$ cat src/rtl/core_lsu_pkg.sv
// core_lsu_pkg: shared types and constants for the load/store unit
package core_lsu_pkg;
   typedef enum logic [1:0] {ST_IDLE, ST_REQ, ST_RESP, ST_ERR} state_t;
   typedef enum logic [1:0] {W_B = 2'd0, W_H = 2'd1, W_W = 2'd2} width_t;
   typedef struct packed {
      logic   uns;
      width_t wid;
   } op_t;
   localparam logic [3:0] BE_B = 4'b0001;
   localparam logic [3:0] BE_H = 4'b0011;
   localparam logic [3:0] BE_W = 4'b1111;
endpackage

$ cat src/rtl/core_lsu_align.sv
// core_lsu_align: byte-lane steering for stores and lane extraction/extension for loads
module core_lsu_align
   import core_lsu_pkg::*;
(
   input  op_t         op,
   input  logic [1:0]  off,
   input  logic [31:0] wdata,
   input  logic [31:0] rdata,
   output logic [3:0]  be,
   output logic [31:0] wdata_rep,
   output logic [31:0] ld_data
);
   logic [7:0]  b;
   logic [15:0] h;
   always_comb begin
      b         = rdata[{off, 3'b000} +: 8];
      h         = off[1] ? rdata[31:16] : rdata[15:0];
      be        = op.wid == W_B ? BE_B << off : op.wid == W_H ? (off[1] ? BE_H << 2 : BE_H) : BE_W;
      wdata_rep = op.wid == W_B ? {4{wdata[7:0]}} : op.wid == W_H ? {2{wdata[15:0]}} : wdata;
      ld_data   = op.wid == W_B ? {{24{~op.uns & b[7]}}, b} :
                  op.wid == W_H ? {{16{~op.uns & h[15]}}, h} : rdata;
   end
endmodule

$ cat src/rtl/core_lsu.sv
// core_lsu: blocking load/store unit with req/ack bus, misalignment check and bus timeout
module core_lsu
   import core_lsu_pkg::*;
#(
   parameter int TIMEOUT = 16
) (
   input  logic        clk,
   input  logic        rst_n,
   input  logic        i_valid,
   input  logic        i_lb,
   input  logic        i_lh,
   input  logic        i_lw,
   input  logic        i_lbu,
   input  logic        i_lhu,
   input  logic        i_sb,
   input  logic        i_sh,
   input  logic        i_sw,
   input  logic [31:0] i_addr,
   input  logic [31:0] i_wdata,
   input  logic [4:0]  i_rd,
   output logic        o_ready,
   output logic        mem_req,
   output logic        mem_we,
   output logic [31:0] mem_addr,
   output logic [3:0]  mem_be,
   output logic [31:0] mem_wdata,
   input  logic        mem_ack,
   input  logic [31:0] mem_rdata,
   output logic        o_wb_valid,
   output logic [31:0] o_wb_data,
   output logic [4:0]  o_wb_rd,
   output logic        o_done,
   output logic        o_misaligned,
   output logic        o_bus_err
);
   localparam int CW = TIMEOUT > 1 ? $clog2(TIMEOUT) : 1;
   localparam logic [CW-1:0] LAST = CW'(TIMEOUT > 0 ? TIMEOUT - 1 : 0);
   state_t        state;
   op_t           op_q, dec_op;
   logic          we_q, dec_we, dec_any, dec_mis;
   logic [31:0]   addr_q, wdata_q;
   logic [4:0]    rd_q;
   logic [CW-1:0] cnt;
   logic [3:0]    be;
   logic [31:0]   wdata_rep, ld_data;
   always_comb begin
      dec_any    = |{i_lb, i_lh, i_lw, i_lbu, i_lhu, i_sb, i_sh, i_sw};
      dec_we     = ~(i_lb | i_lh | i_lw | i_lbu | i_lhu);
      dec_op.uns = ~(i_lb | i_lh | i_lw) & (i_lbu | i_lhu);
      dec_op.wid = i_lb ? W_B : i_lh ? W_H : i_lw ? W_W : i_lbu ? W_B :
                   i_lhu ? W_H : i_sb ? W_B : i_sh ? W_H : W_W;
      dec_mis    = dec_op.wid == W_H ? i_addr[0] : dec_op.wid == W_W ? |i_addr[1:0] : 1'b0;
   end
   core_lsu_align u_align (
      .op       (op_q),
      .off      (addr_q[1:0]),
      .wdata    (wdata_q),
      .rdata    (mem_rdata),
      .be       (be),
      .wdata_rep(wdata_rep),
      .ld_data  (ld_data)
   );
   assign o_ready   = state == ST_IDLE;
   assign mem_req   = state == ST_REQ;
   assign mem_we    = mem_req & we_q;
   assign mem_addr  = {addr_q[31:2], 2'b00};
   assign mem_be    = mem_req ? be : '0;
   assign mem_wdata = mem_req ? wdata_rep : '0;
   always_ff @(posedge clk or negedge rst_n) begin
      if (!rst_n) begin
         state        <= ST_IDLE;
         op_q         <= '0;
         we_q         <= 1'b0;
         addr_q       <= '0;
         wdata_q      <= '0;
         rd_q         <= '0;
         cnt          <= '0;
         o_wb_valid   <= 1'b0;
         o_wb_data    <= '0;
         o_wb_rd      <= '0;
         o_done       <= 1'b0;
         o_misaligned <= 1'b0;
         o_bus_err    <= 1'b0;
      end else begin
         o_wb_valid   <= 1'b0;
         o_done       <= 1'b0;
         o_misaligned <= 1'b0;
         o_bus_err    <= 1'b0;
         case (state)
            ST_IDLE: if (i_valid && dec_any) begin
               op_q         <= dec_op;
               we_q         <= dec_we;
               addr_q       <= i_addr;
               wdata_q      <= i_wdata;
               rd_q         <= i_rd;
               cnt          <= '0;
               o_misaligned <= dec_mis;
               state        <= dec_mis ? ST_ERR : ST_REQ;
            end
            ST_REQ: if (mem_ack) begin
               state      <= ST_RESP;
               o_wb_valid <= ~we_q;
               o_done     <= we_q;
               if (!we_q) begin
                  o_wb_data <= ld_data;
                  o_wb_rd   <= rd_q;
               end
            end else if (TIMEOUT != 0 && cnt == LAST) begin
               state     <= ST_ERR;
               o_bus_err <= 1'b1;
            end else begin
               cnt <= cnt + 1'b1;
            end
            default: state <= ST_IDLE;
         endcase
      end
   end
endmodule

$ cat config.mk
export PLATFORM = asap7
export DESIGN_NAME = core_lsu
export DESIGN_NICKNAME = d
export VERILOG_FILES = /design/src/rtl/core_lsu_pkg.sv /design/src/rtl/core_lsu_align.sv /design/src/rtl/core_lsu.sv
export SDC_FILE = /design/constraint.sdc
export NUM_CORES = 1
export LEC_CHECK = 0
export BUFFER_PORTS_ARGS = -buffer_cell BUFx2_ASAP7_75t_R
export CAP_MARGIN = 5
export CORE_MARGIN = 1
export CORE_UTILIZATION = 50
export CORNER = BC
export CTS_CLUSTER_SIZE = 40
export DETAILED_ROUTE_END_ITERATION = 10
export GPL_ROUTABILITY_DRIVEN = 0
export GPL_TIMING_DRIVEN = 0
export MAX_ROUTING_LAYER = M5
export PLACE_DENSITY = 0.88
export RECOVER_POWER = 25
export SETUP_SLACK_MARGIN = 40.0
export SKIP_LAST_GASP = 1
export SLEW_MARGIN = 5
export SYNTH_ARGS = -nofsm -noshare
export SYNTH_HDL_FRONTEND = slang
export SYNTH_SLANG_ARGS = --single-unit
$ cat constraint.sdc
# times in ps, capacitances in fF
create_clock -name clk -period 210 [get_ports clk]
set_input_delay 42 -clock clk [delete_from_list [all_inputs] [get_ports clk]]
set_output_delay 42 -clock clk [all_outputs]
set_load 3 [all_outputs]
* After elaboration in Yosys (flattened, before gate mapping)
Cells that the tools add are included.
** Storage, ports and cells
- Register bits after elaboration :: 120
- Input bits :: 113
- Output and inout bits :: 112
- Logic and storage cells :: 86
** Operators by class
- Add/subtract/negate cells :: 1
- Equality and inequality tests :: 9
- Shift-type cells :: 2
- Mux-type cells :: 37
- Bitwise operators :: 13
- Reduce and logical (&&, ||, !) cells :: 10
** Operators by type and width (count)
- 32-bit two-way mux :: 5
- 32-bit by 6-bit indexed part select with 8-bit output :: 1
- 4-bit two-way mux :: 7
- 2-bit two-way mux :: 11
- 16-bit two-way mux :: 1
- 1-bit two-way mux :: 11
- 4-bit case mux with 2 select lines :: 1
- 8-bit OR reduction :: 1
- 2-bit by 1-bit == test with 1-bit output, second input constant :: 3
- 1-bit OR :: 5
- 4-bit by 1-bit adder with 4-bit output, second input constant :: 1
- 1-bit bitwise AND :: 4
- 4-bit == test, second input constant :: 1
- 2-bit logical NOT :: 2
- 2-bit != test, second input constant :: 2
- 1-bit NOT :: 4
- 2-bit case mux with 2 select lines :: 1
- 2-bit AND reduction :: 2
- 4-bit AND reduction :: 1
- 1-bit by 2-bit << shifter with 4-bit output, first input constant :: 1
- 3-bit by 1-bit != test with 1-bit output, second input constant :: 1
- 3-bit AND reduction :: 1
- 2-bit == test, second input constant :: 1
- 2-bit by 1-bit != test with 1-bit output, second input constant :: 1
- other kinds (3) :: 3

* Longest topological paths before layout
Gate-level depths: netlist of run 1.
- Depth in word-level cells :: 13
- Depth in mapped cells :: 7
- Depth with buffers taken out :: 5

* By module
A second synthesis of run 1 with hierarchy kept.
** Second synthesis, totals
- Cell total of the unflattened synthesis :: 865
- Area total of the unflattened synthesis :: 109.029 um2
** By module, submodules not included
- core_lsu :: times used 1, cells an instance 603, area each 83.645 um2, seq. area each 45.490 um2
- core_lsu_align :: times used 1, cells an instance 262, area each 25.384 um2, seq. area each 0.000 um2

* Worst setup path after synthesis of run 1
OpenSTA, ideal clock, no wires.
- Path kind :: flip-flop to output port
- Start point :: register op_q[0] in the netlist's numbering
- End point :: output mem_wdata[10]
- Data arrival time :: 164.4 ps
- Data required time :: 168.0 ps
- Path slack :: 3.6 ps
- Cell stages (with the launch flop) :: 6
- Path buffers :: 2
- Path through :: DFFASRHQNx1 -> BUFx2 -> NAND2x1 -> BUFx2 -> NAND2x1 -> OA211x2
** Between the ends
- Word-level cells in the longest chain between the ends :: 3
** RTL lines
- from (decl) :: RTL line core_lsu.sv:39 : op_t op_q, dec_op;
- from (signal assigned) :: RTL line core_lsu.sv:91 : op_q <= dec_op;
- 2-bit logical NOT :: RTL line core_lsu_align.sv:19 : wdata_rep = op.wid == W_B ? {4{wdata[7:0]}} : op.wid == W_H ? {2{wdata[15:0]}} : wdata;
- 32-bit two-way mux :: RTL line core_lsu_align.sv:19
- 32-bit two-way mux :: RTL line core_lsu.sv:68 : assign mem_wdata = mem_req ? wdata_rep : '0;
- to (decl) :: RTL line core_lsu.sv:26 : output logic [31:0] mem_wdata,
No other way between the ends.

* Final worst setup path of run 1
- Start point :: register op_q[1] in the netlist's numbering
- End point :: output mem_wdata[8]
Same word-level chain as after synthesis.

==> results of run 1 <==
## where the power goes
group	internal (uW)	switching, uW	total, uW
registers	1410	267	1680
logic	2650	2110	4760
clock network	560	425	985
total	4620	2800	7420
## logic make-up after synthesis
logic type             synth area share
AO/OA/AOI/OAI                    0.2547
buffers and inverters            0.1248
flip-flops                       0.4474
other                         0.0008605
AND/OR/NAND/NOR                  0.1722
## state kept, by name (all words and copies together), names as in the netlist, 2 cells and up
signal     count
wdata_q       32
o_wb_rd        5
cnt            4
op_q           3
state          2
o_wb_data     32
addr_q        32
rd_q           5
## cells in the final DEF, fill, tap and decap left out, types with 10 or more instances in the layout
cell / count
BUFx2: 176
BUFx3: 171
DFFASRHQNx1: 120
TIEHIx1: 120
INVx1: 111
BUFx6f: 79
AO21x1: 62
AND2x4: 51
OA211x2: 39
NAND2x1: 37
OA21x2: 32
BUFx12f: 28
AND3x1: 26
AND4x1: 19
BUFx10: 16
NOR2x1: 12
NAND2x2: 11
AND2x2: 10
AO221x2: 10
## worst max-delay path: cells and delay by family (launching register included)
family                 cells  cell delay (ps)
AO/OA/AOI/OAI              1               28
AND/OR/NAND/NOR            2               20
buffers and inverters      4               64
flip-flops                 1               45
## path summary, 6_finish.rpt
| path | from | endpoint |
|---|---|---|
| hold reg to reg | cnt[3] | cnt[3] |
| min in group asynchronous | rst_n | o_wb_data[17] |
| setup / recovery | op_q[1] | mem_wdata[8] |
| setup reg to reg | state[1] | o_wb_data[30] |
| hold / removal | mem_rdata[0] | o_wb_data[0] |
| max in group asynchronous | rst_n | addr_q[7] |
## layer usage
metal / vias up / part of all wire / GRT usage
M2: 5131 / 0.27 / 0.2898
M7: - / 0 / -
M6: 0 / 0 / -
M4: 198 / 0.14 / 0.05074
M5: 0 / 0.064 / 0.04588
M1: 3343 / - / -
M3: 1026 / 0.53 / 0.3265
## cell type report
type / count / area share
Buffer: 84 / 0.06979
Clock buffer: 20 / 0.02482
Clock inverter: 12 / 0.006869
Inverter: 119 / 0.03398
Multi-Input combinational cell: 408 / 0.2992
Sequential cell: 120 / 0.2858
Tap cell: 104 / 0.01905
Tie cell: 122 / 0.03352
Timing Repair Buffer: 375 / 0.2270
## per-stage QoR
stage            util  total power, uW
2_1_floorplan       -             4104
3_5_place_dp   0.6404             4859
4_1_cts        0.7705             6971
3_3_place_gp   0.6371             4821
6_report       0.7983             7420
5_1_grt        0.7983             7571
## timing repair
item                                    CTS  global route
gates resized for setup                 336            39
endpoints found under the setup margin  223           228
setup buffers                            50            41
hold buffers                             28            14
pin swaps                                61            21
endpoints found under the hold margin    46            14
gates cloned                             18             0
==> results.cfg, run 1 <==
[logic_synthesis]
synth_top_area_cell = DFFASRHQNx1
synth_top_area_share = 0.4474
synth_seq_area_share = 0.4474
synth_area_leaders = DFFASRHQNx1 45%, AO21x1 5.3%, AND2x2 5.2%
syn_avg_cell_area_sq_um = 0.1387
synth-async-reset-ratio = 1.000
ys_ff_latch = 120
syn_inst = 733
synthesis.area_sq_um = 101.7
yosysUniqueCellTypes = 40
synth_common_cells = 120 x DFFASRHQNx1, 116 x INVx1, 68 x BUFx2, 62 x AO21x1, 60 x AND2x2
synth.most_common_cell = DFFASRHQNx1
synth_ff_type = DFFASRHQNx1
ys_warn_count = 1

[floorplanning]
rows = 52
io_pins = 225
die_h_microns = 16.26
die_w_microns = 16.26
start_util = 0.5099
die_area_sq_um = 264.4
coreArea_sq_um = 199.4

[global_routing]
grt_use_total = 0.1913
grt_pass1_wl_mm = 4.811
grt_max_degree = 56
grt.overflow.total = 0
grt_pass1_vias = 8759

[routing]
wl_per_cell_microns = 2.644
drt-total-wl_mm = 3.606
firstDrtPassIters = 4
wl_m3_mm = 1.913
via_count = 9698
wl_m4_microns = 494
drt_iter0_markers = 273
vias_per_cell = 7.110
route.detailed.drc = 0
antenna_left = 0
drt-m2-wl_microns = 965

[timing]
finalClockSkew_ps = 3.502
max_freq_ghz = 3.733
period_share = 1.276
period_needed_ps = 267.9
holdWs_ps = 0.8510
rsz0062_at_grt = yes
drv_slew = 0
setup_violations = 105
tightest_slew_ps = 214.4
slew_headroom = 0.3300
setup_ws_ps = -57.88
setup-tns-final_ps = -1984
hold_violations = 0

[critical_path]
crit_top_cell = BUFx6f
startpoint_type = register
slowest_stage = DFFASRHQNx1
rr_worst_depth = 9
max_stage_delay_ps = 45
required_ps = 168
crit_chain = BUFx3 > BUFx6f > NAND2x2 > BUFx6f > NAND2x1 > OA211x2 > BUFx6f
regToRegSetupSlack_ps = -11
worstSetupEndpointType = primary output
crit_arrival_ps = 226
worst-setup-path-type = reg -> out
crit_fanout = 7

[cells_and_area]
drive_gt1_frac = 0.5524
multiInputGateArea_sq_um = 47.63
ff_latch_area_sq_um = 45.49
nFillCells = 739
stdcell_count = 1364
antennaDiodeCount = 0
areaGrowthSynthToFinish_pct = 56.58
fin_nets = 1360
final_area_sq_um = 159.2

[clock_network]
numCtsBuffers = 17
path_clk_slew_ps = 12
cts_tree = built
htree_levels = 4
clk_latency_ps = 62
root_buffer = BUFx4
clock_sink_count = 120
clockBufferDepth = 2

[power_and_ir_drop]
leakage_uw = 0.09563
peakVddDrop_mv = 14.53
pwr_density_cell_nw_per_um2 = 46610

[place]
dpl_worst_slack_ps = -3.396
placed_cell_area_sq_um = 127.7
hpwl_mm = 2.008
port_buffers = 222
placedCellCount = 1181

[run]
drv_cap = 0

[outcome]
outcome = complete, but fails checks
violations = setup timing

[min_path]
min_path_type = in -> reg
holdPathStages = 3
No activity file was read; power rests on OpenSTA's default activity.
==> run 2, diff against run 1 <==
CORE_UTILIZATION = 35   (was 50)
GPL_TIMING_DRIVEN = not set   (was 0)
PLACE_DENSITY = 0.68   (was 0.88)
==> run 2 against run 1 <==
  * Worst hold slack improved by 0.26 ps
  * Sequential cell count is the same
  * Maximum frequency grew 4.6%
  * The run still ends with setup timing unresolved
  * Setup slack better by 12 ps
  * Highest routed layer unchanged
  * Largest power group unchanged
  * First-iteration DRC count down 7.7%
  * Combinational power down 9.9%
==> results.cfg, run 2 (same netlist as run 1, synthesis figures left out) <==
[outcome]
outcome = complete, but fails checks
violations = setup timing

[clock_network]
path_clk_slew_ps = 11
root_buffer = BUFx4
clk_latency_ps = 63
clockBufferDepth = 2
numCtsBuffers = 17
htree_levels = 4
clock_sink_count = 120
cts_tree = built

[timing]
finalClockSkew_ps = 4.965
slew_headroom = 0.5705
period_share = 1.219
drv_slew = 0
hold_violations = 0
max_freq_ghz = 3.905
setup_ws_ps = -46.05
rsz0062_at_grt = yes
tightest_slew_ps = 137.4
holdWs_ps = 1.110
setup_violations = 113
period_needed_ps = 256.1

[routing]
via_count = 8898
drt-total-wl_mm = 2.983
antenna_left = 0
wl_per_cell_microns = 2.197
drt_iter0_markers = 252
vias_per_cell = 6.552
route.detailed.drc = 0
firstDrtPassIters = 4

[critical_path]
crit_top_cell = BUFx6f
startpoint_type = register
max_stage_delay_ps = 51
required_ps = 168
worst-setup-path-type = reg -> out
slowest_stage = DFFASRHQNx1
r2r_start = state[1]
path_buf_inv = 3
crit_chain = BUFx6f > NAND2x2 > BUFx6f > NAND2x1 > OA211x2 > BUFx6f
crit_fanout = 7
rr_worst_depth = 9
rr_endpoint = o_wb_data[23]
cp_top_family = buffers and inverters
crit_arrival_ps = 214
worstSetupEndpointType = primary output
regToRegSetupSlack_ps = -12

[global_routing]
grt.overflow.total = 0
grtUsagem4 = 0.03419
grtUsagem2 = 0.2219
grt_max_degree = 34
m3_usage = 0.1856
grt.busiest_layer = M2
grt_pass1_vias = 8006
grt_pass1_wl_mm = 4.308
grt_use_total = 0.1247

[cells_and_area]
fin_nets = 1334
drive_gt1_frac = 0.5535
final_area_sq_um = 155.0
ff_latch_area_sq_um = 45.49
antennaDiodeCount = 0
final_common_cell = BUFx3
nFillCells = 1426
final_cell_mix = 178 x BUFx3, 175 x BUFx2, 120 x DFFASRHQNx1, 120 x TIEHIx1, 110 x INVx1
multiInputGateArea_sq_um = 48.70
reg_top3 = addr_q: 32 flops, o_wb_data: 32 flops, wdata_q: 32 flops
areaGrowthSynthToFinish_pct = 52.47

[floorplanning]
rows = 62
die_h_microns = 19.04
die_area_sq_um = 362.6
die_w_microns = 19.04
coreArea_sq_um = 284.7
io_pins = 225
start_util = 0.3570

[power_and_ir_drop]
leakage_uw = 0.09113
peakVddDrop_mv = 13.31
pwr_density_cell_nw_per_um2 = 44790
p_total_uw = 6943

[run]
drv_cap = 0

[min_path]
holdPathStages = 3
hold_start = mem_rdata[4]
hold_end = o_wb_data[4]
min_path_type = in -> reg

[place]
hpwl_mm = 2.029
placed_cell_area_sq_um = 123.3
port_buffers = 222
run 2: changes by cell type in the layout (fill, tap and decap cells not counted), moves of 7 or more:
cell | previous run | this run
BUFx3 | 171 | 178
NOR2x2 | 4 | 11
BUFx6f | 79 | 62
BUFx12f | 28 | 13
NOR2x1 | 12 | 5
run 2: worst max-delay path by stage:
stage / endpoint / cells past startpoint / from
2_1_floorplan: o_wb_data[23] / 7 / state[1]
3_3_place_gp: mem_wdata[15] / 5 / state[0]
3_5_place_dp: mem_wdata[13] / 5 / state[0]
4_1_cts: mem_wdata[29] / 5 / op_q[0]
5_1_grt: mem_wdata[10] / 6 / op_q[0]
6_report: mem_wdata[13] / 6 / op_q[0]
run 2: area by class of cell:
class                           instances  share of cell area
Clock inverter                          9            0.004985
Tie cell                              122             0.03442
Sequential cell                       120              0.2935
Inverter                              119             0.03527
Timing Repair inverter                  1           0.0005643
Tap cell                              124             0.02333
Timing Repair Buffer                  431              0.2659
Multi-Input combinational cell        409              0.3141
Clock buffer                           23             0.02793
run 2: worst reg2reg max path, delay by kind of cell, from the launching register on:
| family | cells | stage delay [ps] |
|---|---|---|
| flip-flops | 1 | 49 |
| buffers and inverters | 6 | 86 |
| AO/OA/AOI/OAI | 1 | 16 |
| AND/OR/NAND/NOR | 2 | 54 |
run 2: repair_timing:
action,CTS,global route
hold buffers,42,9
resized for setup,227,95
hold endpoints to repair,70,9
pin swaps,48,46
setup buffers,60,43
setup endpoints to repair,218,227
cloned,15,4
run 2: routing by layer:
| metal | vias to the layer above | wire length [microns] |
|---|---|---|
| M2 | 4855 | 1087 |
| M6 | 0 | 0 |
| M5 | 0 | 129 |
| M4 | 121 | 329 |
| M3 | 629 | 1437 |
| M1 | 3293 | - |
| M7 | - | 0 |
run 2: stage by stage:
stage	setup slack [ps]	setup TNS (ps)	instances	util
final	-46.05	-1757	1358	0.5444
after floorplan	24.02	0	853	-
after detailed placement	5.158	0	1153	0.4329
after CTS	-45.22	-1499	1302	0.5121
after global placement	8.063	0	1153	0.4329
after global routing	-51.31	-2351	1358	0.5444
run 2: where the power goes:
part | total [uW] | switching (uW) | leakage, uW | internal [uW]
Combinational | 4290 | 1940 | 0.0727 | 2340
Sequential | 1670 | 257 | 0.0138 | 1410
Clock | 988 | 395 | 0.00463 | 593
Total | 6940 | 2590 | 0.0911 | 4350
==> run 3, diff against run 2 <==
TNS_END_PERCENT = 20   (was not set)
clock period = 280 ps   (was 210 ps; I/O delays follow)
==> run 3 against run 2 <==
  * The flow now finishes without violations
  * Cell count is 13% lower
  * Clock power is 28% lower
  * Clock-buffer cell count is 4 lower
  * Wire length is 12% lower
  * Via count is 10% lower
  * Sequential share of layout area is 6.1 points higher
  * Die area stayed put
  * Worst hold slack better by 5.8 ps
  * Critical endpoint is now mem_wdata[10]
  * Critical path depth is 1 lower
==> results.cfg, run 3 (same netlist as run 1, synthesis figures left out) <==
[outcome]
outcome = finished clean

[clock_network]
clockBufferDepth = 2
clk_latency_ps = 62
numCtsBuffers = 17
root_buffer = BUFx4
path_clk_slew_ps = 13
clock_sink_count = 120
cts_tree = built
htree_levels = 4

[critical_path]
crit_fanout = 14
path_buf_inv = 2
cp_top_family = flip-flops
regToRegSetupSlack_ps = 51
worst-setup-path-type = reg -> out
crit_arrival_ps = 213
worstSetupEndpointType = primary output
startpoint_type = register
crit_chain = NAND2x1 > BUFx6f > NAND2x1 > OA211x2 > BUFx2
required_ps = 224
max_stage_delay_ps = 53
rr_worst_depth = 6
slowest_stage = DFFASRHQNx1
crit_top_cell = NAND2x1
rr_endpoint = o_wb_data[22]
r2r_start = state[1]

[place]
port_buffers = 222
hpwl_mm = 2.027
placedCellCount = 1143

[cells_and_area]
stdcell_count = 1183
areaGrowthSynthToFinish_pct = 26.19
reg_top3 = addr_q: 32 flops, o_wb_data: 32 flops, wdata_q: 32 flops
fin_nets = 1159
nFillCells = 1542
drive_gt1_frac = 0.4466
final_common_cell = BUFx2
antennaDiodeCount = 0
final_cell_mix = 225 x BUFx2, 120 x DFFASRHQNx1, 120 x TIEHIx1

[timing]
max_freq_ghz = 3.717
finalClockSkew_ps = 3.294
rsz0062_at_grt = yes
setup-tns-final_ps = 0
period_needed_ps = 269.0
slew_headroom = 0.3054
tightest_slew_ps = 222.3
hold_violations = 0
setup_violations = 0
drv_slew = 0
period_share = 0.9608

[routing]
wl_per_cell_microns = 2.223
vias_per_cell = 6.739
drt-m2-wl_microns = 988
route.detailed.drc = 0
wl_m4_microns = 292
drt_iter0_markers = 237
wl_m3_mm = 1.186
via_count = 7972
top_layer_used = M5
antenna_left = 0
drt-total-wl_mm = 2.630
firstDrtPassIters = 6

[power_and_ir_drop]
p_int_uw = 2486
p_comb_frac = 0.535
leakage_uw = 0.06255
swShare = 0.4056
pwr_density_cell_nw_per_um2 = 32600
clockPowerShare = 0.170
p_total_uw = 4182
pwr-share-seq = 0.295
peakVddDrop_mv = 7.854
p_switching_uw = 1696

[floorplanning]
die_h_microns = 19.04
die_area_sq_um = 362.6
io_pins = 225
coreArea_sq_um = 284.7
start_util = 0.3570
rows = 62
die_w_microns = 19.04

[global_routing]
grt_max_degree = 52
grt_pass1_vias = 7289
grt_pass1_wl_mm = 3.935
grt.overflow.total = 0
grt_use_total = 0.1140

[min_path]
min_path_type = in -> reg
holdPathStages = 2
hold_start = i_wdata[14]
hold_end = wdata_q[14]

[run]
drv_cap = 0
run 3: how the worst max path moves through the flow:
| stage | startpoint | to | slack [ps] | cells past startpoint |
|---|---|---|---|---|
| 6_report | op_q[1] | mem_wdata[10] | 11 | 5 |
| 4_1_cts | op_q[1] | mem_wdata[24] | 11 | 4 |
| 3_3_place_gp | state[0] | mem_wdata[15] | 35 | 5 |
| 3_5_place_dp | state[0] | mem_wdata[15] | 32 | 5 |
| 5_1_grt | op_q[1] | mem_wdata[24] | 2 | 4 |
| 2_1_floorplan | op_q[0] | mem_wdata[10] | 60 | 5 |
run 3: through the flow:
step | worst slack (ps) | util | hold WS (ps) | cell area, sq um
finish | 10.96 | 0.4505 | 6.878 | 128.3
global route | 2.156 | 0.4505 | 2.998 | 128.3
CTS | 10.56 | 0.4495 | 4.351 | 128.0
detailed placement | 32.24 | 0.4293 | 39.01 | 122.2
global placement | 34.75 | 0.4293 | 39.21 | 122.2
floorplan | 59.58 | - | 37.27 | 106.9
run 3: power by group through the flow:
stage,registers [uW],clock network [uW],logic (uW)
2_1_floorplan,1220,0,1810
3_3_place_gp,1250,0,2180
3_5_place_dp,1260,0,2190
4_1_cts,1240,719,2230
5_1_grt,1250,742,2340
6_report,1230,711,2240
run 3: area by class of cell:
class	instances	area, sq um	share of cell area
clock buffers	19	3.718	0.02898
clock inverters	13	1.356	0.01057
inverters	119	5.351	0.04171
multi-input cells	408	43.40	0.3383
flip-flops and latches	120	45.49	0.3546
well taps	124	3.616	0.02819
tie cells	122	5.336	0.04160
repair buffers	258	20.02	0.1560
run 3: routing by layer:
layer	vias to the layer above	track usage
M1	2941	-
M2	4300	0.1950
M3	584	0.1628
M4	147	0.03678
M5	0	0.03743
M6	0	-
M7	-	-
run 3: repair_timing:
action / in CTS / in global routing
endpoints found under the hold margin: 0 / 0
resized for setup: 11 / 4
hold buffers: 0 / 0
pin swaps: 1 / 0
endpoints found under the setup margin: 38 / 38
setup buffers: 4 / 4
